## src/rtl/crc_32.sv

```systemverilog
// Byte-serial Ethernet CRC-32 (IEEE 802.3 FCS) generator/checker.
// Absorbs one byte per qualified clock and presents the complemented CRC
// byte-swapped, so the MAC shifts crc[31:24] out LSB-first first.
module crc_32 (
   input  logic        clk,
   input  logic        rst,
   input  logic        vld,
   input  logic [7:0]  data,
   output logic [31:0] crc
);

   localparam logic [31:0] POLY = 32'hEDB88320;
   localparam logic [31:0] INIT = 32'hFFFFFFFF;

   logic [31:0] r;
   logic [31:0] r_next;
   logic [31:0] f;

   // Reflected CRC-32 over one byte, bit 0 first; the loop unrolls into a
   // single-cycle XOR network so a byte can be absorbed every clock.
   function automatic logic [31:0] next_crc(input logic [31:0] c, input logic [7:0] d);
      logic [31:0] t;
      logic        fb;
      t = c;
      for (int k = 0; k < 8; k++) begin
         fb = t[0] ^ d[k];
         t  = (t >> 1) ^ (fb ? POLY : 32'h0);
      end
      return t;
   endfunction

   // Next-state value: absorb data only when qualified, otherwise hold.
   always_comb begin
      r_next = r;
      if (vld) begin
         r_next = next_crc(r, data);
      end
   end

   // CRC register; reset restarts the frame asynchronously and beats vld.
   always_ff @(posedge clk or posedge rst) begin
      if (rst) begin
         r <= INIT;
      end else begin
         r <= r_next;
      end
   end

   // Final XOR and byte swap, derived from the register only.
   always_comb begin
      f   = ~r;
      crc = {f[7:0], f[15:8], f[23:16], f[31:24]};
   end

endmodule

```

## config.mk

```make
export PLATFORM = asap7
export DESIGN_NAME = crc_32
export DESIGN_NICKNAME = d
export VERILOG_FILES = /design/src/rtl/crc_32.sv
export SDC_FILE = /design/constraint.sdc
export NUM_CORES = 1
export LEC_CHECK = 0
export BUFFER_PORTS_ARGS = -buffer_cell BUFx2_ASAP7_75t_R
export CAP_MARGIN = 20
export CORE_ASPECT_RATIO = 0.75
export CORE_MARGIN = 1
export CORE_UTILIZATION = 55
export CORNER = BC
export CTS_CLUSTER_SIZE = 10
export DETAILED_ROUTE_END_ITERATION = 12
export MAX_ROUTING_LAYER = M5
export PLACE_DENSITY = 0.8
export SLEW_MARGIN = 20
export SYNTH_ARGS = -nofsm -noshare
export SYNTH_HDL_FRONTEND = slang
export SYNTH_SLANG_ARGS = --single-unit
```

## constraint.sdc

```tcl
# times in ps, capacitances in fF
create_clock -name clk -period 276 [get_ports clk]
set_input_delay 0 -clock clk [delete_from_list [all_inputs] [get_ports clk]]
set_output_delay 0 -clock clk [all_outputs]
set_load 10 [all_outputs]
```

==> results.txt, run 1 <==
* Status: complete, but fails checks
- The checks that failed: hold timing.
- Slack of the critical path: roughly 43 ps
* Register ranked first by flip-flop count: r
- Gate count after technology mapping: 177
- After detailed routing, the wire length on M2 is 227 um.
* CP Data Arrival Time: ~260 ps
- Y dimension of the die: 8.412 um
- Final cell utilization of the core: 69.04%
- Clock skew on the completed layout was measured at 2.885 ps.
- Of the total synthesized cell area, the portion taken by AND, OR, NAND and NOR gates is 9.284%.
* Overall track demand over capacity in global routing: 10.14%
* Final GP Congestion: 0.5529
* Unrepaired setup endpoints after global routing: false
- CP Max Fanout: 7
- Final number of setup-violating endpoints: 0
- Number of warnings reported in the yosys synthesis log: 1
* CTS tree: done
* Starting density of the core: 57.27%
- Count of instances resized after the clock tree is built: 0
* Final ANT Viol Nets: 0
* Number of DRC markers after the initial detailed-route iteration: 39
- Adder and majority cell fraction of the synthesized area: 0%
* Maximum count of clock buffers along a single path: 2
- The number of global-route vias before repair came to 1,723.
- CTS clock-pin slew for the worst setup and hold paths: ~22 ps
- The tree is rooted in a BUFx2_ASAP7_75t_R.
- By area, the combinational part of the netlist is dominated by XOR/XNOR gates.
- Summed over all nets, wire length on M3 after detailed routing comes to ~230 um.
* Top Ports: 43
- Max-cap violations: 0
- The clock reaches the later pin of the worst-skew pair after 37 ps.
- The die covers just under 90 um^2.
- Area leader, netlist: DFFASRHQNx1_ASAP7_75t_R
- In this run the cell area measured after placement is 35.66 um^2.
- Max-slew violations: 0
- Required time at the endpoint of the critical path: 300 ps
* Post-route minimum period: 233.2 ps
- At the pin with the least slew margin, the transition time is between 100 and 150 ps.
- STA classifies the critical path endpoint as a register.
- Measured against its own limit, the worst slew margin works out to 64.45%.
- Max Freq: 4289 MHz
- Dominant synthesized flop cell: DFFASRHQNx1_ASAP7_75t_R
- Dividing the detail-routed via count by the number of cells gives slightly above 6.
- Once layout is done, the placed cells without fillers occupy around 36 um^2.
- Regs by FF count: r: 32 flops
* Number of nets in the layout: between 200 and 300
- Number of setup buffers added after CTS: 0
- Post-synthesis compound-gate area fraction: 10.11%
* Sequential area share after synthesis: 40.23%
* Unique cell type count in the Yosys netlist: 13
- Entering global routing, the biggest net connects 34 pins.
- Max reg flops: 32
* Die span in x: roughly 11 um
- Worst hold margin: -2.371 ps
- Hold Fails Final Rpt: 1
- The critical path is of the register to register type.
- After global routing the overflow that remains totals 0.
- Area growth, synth to finish: 20.55%
- Per-cell routed wire length: 1.740 um
* Total Routed Length: around 520 um
* Share of synthesized flip-flops with an asynchronous set or reset: 100.0%
- Number of buffers inserted by hold repair at cts: 0
- Total core area: 52.65 um^2
- The top cell type by area accounts for 40.23% of the synthesized area.
- Proportion of layout cells with a drive suffix above 1: 51.18%
* M4 wirelength from detailed routing: about 44 um
- After synthesis, the cell types taking the most area are DFFASRHQNx1_ASAP7_75t_R 40%, XNOR2x2_ASAP7_75t_R 26%, XOR2x2_ASAP7_75t_R 6.9%.
* Final antenna diode count: 0
* Maximum level of the CTS H-tree: 2
* Post-detail-place hpwl: roughly 400 um
- The pre-antenna-repair detailed-routing pass consisted of 2 iterations.
* Vias post-DR: 1,824
* Average cell area after synthesis: between 0.15 and 0.2 um^2
* Post-synthesis register bit count: 32
* Setup TNS: 0 ps
- Filler instances: ~280
* Kind of launch point of the worst setup path: register
* Setup slack at placement: 47.90 ps
- Count of unresolved DRC violations after routing: 0
* Commonest cells in the netlist: 48 x XNOR2x2_ASAP7_75t_R, 32 x DFFASRHQNx1_ASAP7_75t_R, 16 x AO21x1_ASAP7_75t_R, 16 x NOR2x1_ASAP7_75t_R
* Period utilisation layout: 84.48%
* Xor-xnor portion of the synthesized cell area: 38.25%
- Total of buffers placed on input and output ports: between 40 and 50
- In the post-synthesis netlist, the cell with the most instances is XNOR2x2_ASAP7_75t_R.
- The min-delay analysis places its worst path in the category input port to async pin.
- In this run the core area contains 23 standard-cell rows.
- Counting the buffers created by CTS gives 5.
* Clk sinks: 32
- The synthesized netlist occupies a cell area of 30.15 um^2.
* Global-route wire length before repair: ~850 um
[critical path, cell delays in order (launching register included)]
cell and delay (ps):
DFFASRHQNx1_ASAP7_75t_R 51, XNOR2x2_ASAP7_75t_R 40, XNOR2x1_ASAP7_75t_R 32, XNOR2x1_ASAP7_75t_R 31, XNOR2x1_ASAP7_75t_R 24, XNOR2x1_ASAP7_75t_R 21, OA21x2_ASAP7_75t_R 18
[logic make-up (layout without fill, tap and decap cells)]
family	after synthesis	count (layout)
and+or+nand+nor	32	32
buffers and inverters	9	55
other	1	32
AOI/OAI and AO/OA	32	32
xor gates and xnor gates	71	71
DFF	32	32
[placed cells by master (no fill, tap or decap)]
master,Yosys,final
BUFx2_ASAP7_75t_R,7,49
XNOR2x2_ASAP7_75t_R,48,48
DFFASRHQNx1_ASAP7_75t_R,32,32
TIEHIx1_ASAP7_75t_R,1,32
NOR2x1_ASAP7_75t_R,16,16
AO21x1_ASAP7_75t_R,16,16
NAND2x1_ASAP7_75t_R,15,15
OA21x2_ASAP7_75t_R,15,15
XOR2x2_ASAP7_75t_R,13,13
XNOR2x1_ASAP7_75t_R,10,10
BUFx3_ASAP7_75t_R,0,3
INVx1_ASAP7_75t_R,2,2
AND2x2_ASAP7_75t_R,1,1
AOI21x1_ASAP7_75t_R,1,1
BUFx8_ASAP7_75t_R,0,1
[per-layer routing]
| metal | vias up | GRT usage [%] | share of wire, % |
|---|---|---|---|
| M7 | - | - | 0 |
| M6 | 0 | - | 0 |
| M5 | 0 | 2.431 | 3.3 |
| M4 | 24 | 2.466 | 8.4 |
| M3 | 104 | 14.02 | 44 |
| M2 | 1036 | 19.37 | 43 |
| M1 | 660 | - | - |
[stage by stage]
step / hold slack [ps] / instances
2_1_floorplan: 28.35 / 208
3_3_place_gp: 44.99 / 292
3_5_place_dp: 45.12 / 292
4_1_cts: 3.191 / 300
5_1_grt: 2.351 / 300
6_report: -2.371 / 300
[final cells by class]
type | count | area, um^2 | area share, %
clock buffers | 8 | 0.6853 | 1.885
inverters | 2 | 0.08748 | 0.2407
multi-input cells | 135 | 17.38 | 47.81
flip-flops and latches | 32 | 12.13 | 33.37
well taps | 46 | 1.341 | 3.690
tie cells | 32 | 1.400 | 3.851
repair buffers | 45 | 3.324 | 9.146
[path summary, 6_finish.rpt]
check	start	end	slack [ps]	depth (start not counted)
max in group asynchronous	rst	r[24]	228	3
min in group clk	vld	r[31]	4	3
setup / recovery	r[0]	r[19]	43	6
setup reg to reg	r[0]	r[19]	43	6
hold reg to reg	r[20]	r[20]	51	2
hold / removal	rst	r[10]	-2	3
Power of run 1 is not shown: default switching activity piles up to over one toggle a cycle in this logic, so the estimate is an artifact.
==> run 2, diff against run 1 <==
Settings changed: ABC_AREA set to 1, CORE_UTILIZATION 55 to 52, PLACE_DENSITY 0.8 to 0.78.
Clock period 276 ps to 210 ps, I/O delays scaled along.
==> run 2 against run 1 <==
The flow now finishes without violations. Non-clock buffer count increased by 19. Design area increased by 20%. Synthesized cell count increased by 33%. Highest routed layer unchanged. Clock skew increased by 0.55 ps. Die area increased by 19%. Register-to-register slack got worse by 42 ps. Cell count increased by 27%. Maximum frequency increased by 11%.
==> results.txt, run 2 <==
- Setup repair after global routing could not meet its margin everywhere.
* Number of setup buffers added after CTS: 0
- Max-slew violations: 0
- The first global-routing pass estimated 1037 um of wire.
- In the finished design, the share of the clock period the worst path needs comes to 99.78%.
* Type of element capturing the critical path: register
- Maximum level of the CTS H-tree: 2
- Cell repeated most along the worst path: XOR2x2_ASAP7_75t_R
* Per-cell routed wire length: 1.677 um
- Area growth, synth to finish: 22.85%
- Average cell area after synthesis: about 0.15 um^2
- Vias per Instance: 5.955
- Clock tree root buffer cell: BUFx2_ASAP7_75t_R
- Area contributors post-synth: DFFASRHQNx1_ASAP7_75t_R 34%, XOR2x2_ASAP7_75t_R 26%, NOR2x1_ASAP7_75t_R 8.6%
- Final ANT Viol Nets: 0
- Wire length on M3: around 290 um
* Final cell utilization of the core: 65.45%
- At the pin with the least slew margin, the transition time is 111.1 ps.
- For this run, the number of Yosys warnings is 1.
* Top delay family on crit path: XOR/XNOR gates
- After floorplanning, the core was sized to cover between 60 and 70 um^2.
* Post-synth top area share: 34.13%
- The flow ran to the end, and the final reports show no timing, DRC or antenna violations.
- In the final routing, the length of wire on M2 measures 282 um.
- Hold crit path type: input port to async pin
- Counting flops with an async set or reset pin after synthesis yields a share of 100.0%.
- Hold Fails Final Rpt: 0
- The critical path contains buffers and inverters numbering 0 combined.
* Gate count after technology mapping: 235
- Most common cell after layout, fill and taps aside: XOR2x2_ASAP7_75t_R
- For this run, the post-layout net count is 339.
* Clock insertion delay at the later pin of the skew report: 37 ps
- By instance count, the leading cell after synthesis is XOR2x2_ASAP7_75t_R.
* Final instance area: 43.67 um^2
- Post-detail-place hpwl: 519.9 um
- Dominant synthesized flop cell: DFFASRHQNx1_ASAP7_75t_R
- Vias post-DR: 2,269
- Global routing used 9.909% of the available tracks across all layers.
- In this run the cell area of the synthesized design comes to between 30 and 40 um^2.
- Unique cell type count in the Yosys netlist: 18
- Most used cells in the layout excluding fill and tap cells: 57 x XOR2x2_ASAP7_75t_R, 49 x BUFx2_ASAP7_75t_R, 35 x NOR2x1_ASAP7_75t_R
- Final antenna diode count: 0
* Max-cap violations: 0
- CTS buffer count: 5
- Highest metal used: M5
- Row count: 26
- Via count of the first global-routing pass: between 2k and 2.5k
- Max stage delay cell, worst path: DFFASRHQNx1_ASAP7_75t_R
* Required time at the endpoint of the critical path: 233 ps
* Y dimension of the die: 9.160 um
* CP Max Fanout: 4
* Sequential area share after synthesis: 34.13%
- Walking the worst path, the cells encountered are XOR2x2 > XOR2x2 > XOR2x2 > XOR2x2 > NAND2x1 > NAND3x1.
- TritonCTS built the clock tree.
* Clk sinks: 32
* Total of buffers placed on input and output ports: 42
* Post-synthesis register bit count: 32
* Post-route minimum period: about 210 ps
* Number of DRC markers after the initial detailed-route iteration: 58
- The floorplan step defined a die boundary enclosing 105.8 um^2.
* CP Data Arrival Time: 233 ps
* CTS clock-pin slew for the worst setup and hold paths: 23 ps
* Max reg flops: 32
- Entering global routing, the biggest net connects 33 pins.
* Crit-path max cell delay: 56 ps
- The floorplan step set the die width to 11.55 um.
- Area leader, netlist: DFFASRHQNx1_ASAP7_75t_R
- Max Freq: about 4800 MHz
* Aggregate global routing overflow: 0
* Register ranked first by flip-flop count: r
* M4 wirelength from detailed routing: approximately 56 um
- Worst setup path category: register to register
- Total Routed Length: ~640 um
- Count of unresolved DRC violations after routing: 0
- Starting density of the core: 53.28%
- The congestion estimate from routability-driven global placement came to roughly 0.6.
- The largest registers in the layout are r: 32 flops.
- After detailed placement, the total cell area comes to ~43 um^2.
* Kind of launch point of the worst setup path: register
- For this run, the detailed router's first-pass iteration total came to 2.
* Top Ports: 43
- The commonest cells after synthesis are 57 x XOR2x2_ASAP7_75t_R, 35 x NOR2x1_ASAP7_75t_R, 32 x DFFASRHQNx1_ASAP7_75t_R, 24 x AO21x1_ASAP7_75t_R, 16 x NAND2x1_ASAP7_75t_R.
- Maximum count of clock buffers along a single path: 2
* Count of instances resized after the clock tree is built: 0
- The post-route netlist has about 45% of its cells at a drive strength greater than 1.
- Number of buffers inserted by hold repair at cts: 0
- Worst slew margin: about 65%
- Across the routed clock network, the largest skew measured is 3.431 ps.
* Final number of setup-violating endpoints: 0
-- run 2: changes by cell type after synthesis, moves of 8 or more --
| cell | before | now |
|---|---|---|
| XOR2x2_ASAP7_75t_R | 13 | 57 |
| AO21x1_ASAP7_75t_R | 16 | 24 |
| INVx1_ASAP7_75t_R | 2 | 13 |
| XNOR2x2_ASAP7_75t_R | 48 | 7 |
| OA21x2_ASAP7_75t_R | 15 | 0 |
| NOR2x1_ASAP7_75t_R | 16 | 35 |
| XNOR2x1_ASAP7_75t_R | 10 | 0 |
| AOI21x1_ASAP7_75t_R | 1 | 13 |
-- run 2: path summary, 6_finish.rpt --
| kind | cells after the start | slack [ps] | endpoint | startpoint |
|---|---|---|---|---|
| setup / recovery | 6 | 0.5 | r[20] | r[1] |
| hold / removal | 3 | 0.09 | r[9] | rst |
| setup reg to reg | 6 | 0.5 | r[20] | r[1] |
| hold reg to reg | 1 | 46 | r[30] | r[30] |
| max in group asynchronous | 3 | 163 | r[3] | rst |
| min in group clk | 2 | 6 | r[29] | vld |
-- run 2: area by class of cell --
class                   count  area (um^2)
fillers                   367        23.05
tie cells                  32        1.400
inverters                  13       0.5832
well taps                  52        1.516
multi-input cells         180        22.25
clock buffers               8       0.6853
flip-flops and latches     32        12.13
repair buffers             64        5.103
-- run 2: logic make-up (layout without fill, tap and decap cells) --
| kind of cell | after synthesis | count (layout) | share of synthesized area (%) |
|---|---|---|---|
| DFF | 32 | 32 | 34.13 |
| AOI/OAI and AO/OA | 46 | 46 | 13.04 |
| xor gates and xnor gates | 71 | 71 | 32.32 |
| and+or+nand+nor | 63 | 63 | 16.74 |
| other | 1 | 32 | 0.1231 |
| buffers and inverters | 22 | 85 | 3.651 |
-- run 2: metrics by stage --
step / setup TNS (ps) / setup WS, ps / hold slack, ps / cells
2_1_floorplan: -536.2 / -37.45 / 24.07 / 266
3_3_place_gp: 0 / 8.270 / 45.04 / 370
3_5_place_dp: 0 / 4.752 / 45.18 / 370
4_1_cts: 0 / 0.2065 / 3.494 / 378
5_1_grt: -5.432 / -3.481 / 1.410 / 381
6_report: 0 / 0.4567 / 0.09045 / 381
-- run 2: routing by layer --
layer	track usage, %	vias to the layer above
M7	-	-
M6	-	0
M5	1.441	0
M4	1.958	23
M3	13.73	119
M1	-	876
M2	20.22	1251
-- run 2: worst reg2reg max path: stages, from the launching register on --
cell	delay (ps)
DFFASRHQNx1_ASAP7_75t_R	56
XOR2x2_ASAP7_75t_R	35
XOR2x2_ASAP7_75t_R	31
XOR2x2_ASAP7_75t_R	31
XOR2x2_ASAP7_75t_R	27
NAND2x1_ASAP7_75t_R	8
NAND3x1_ASAP7_75t_R	9
Power of run 2 is left out for the same reason.
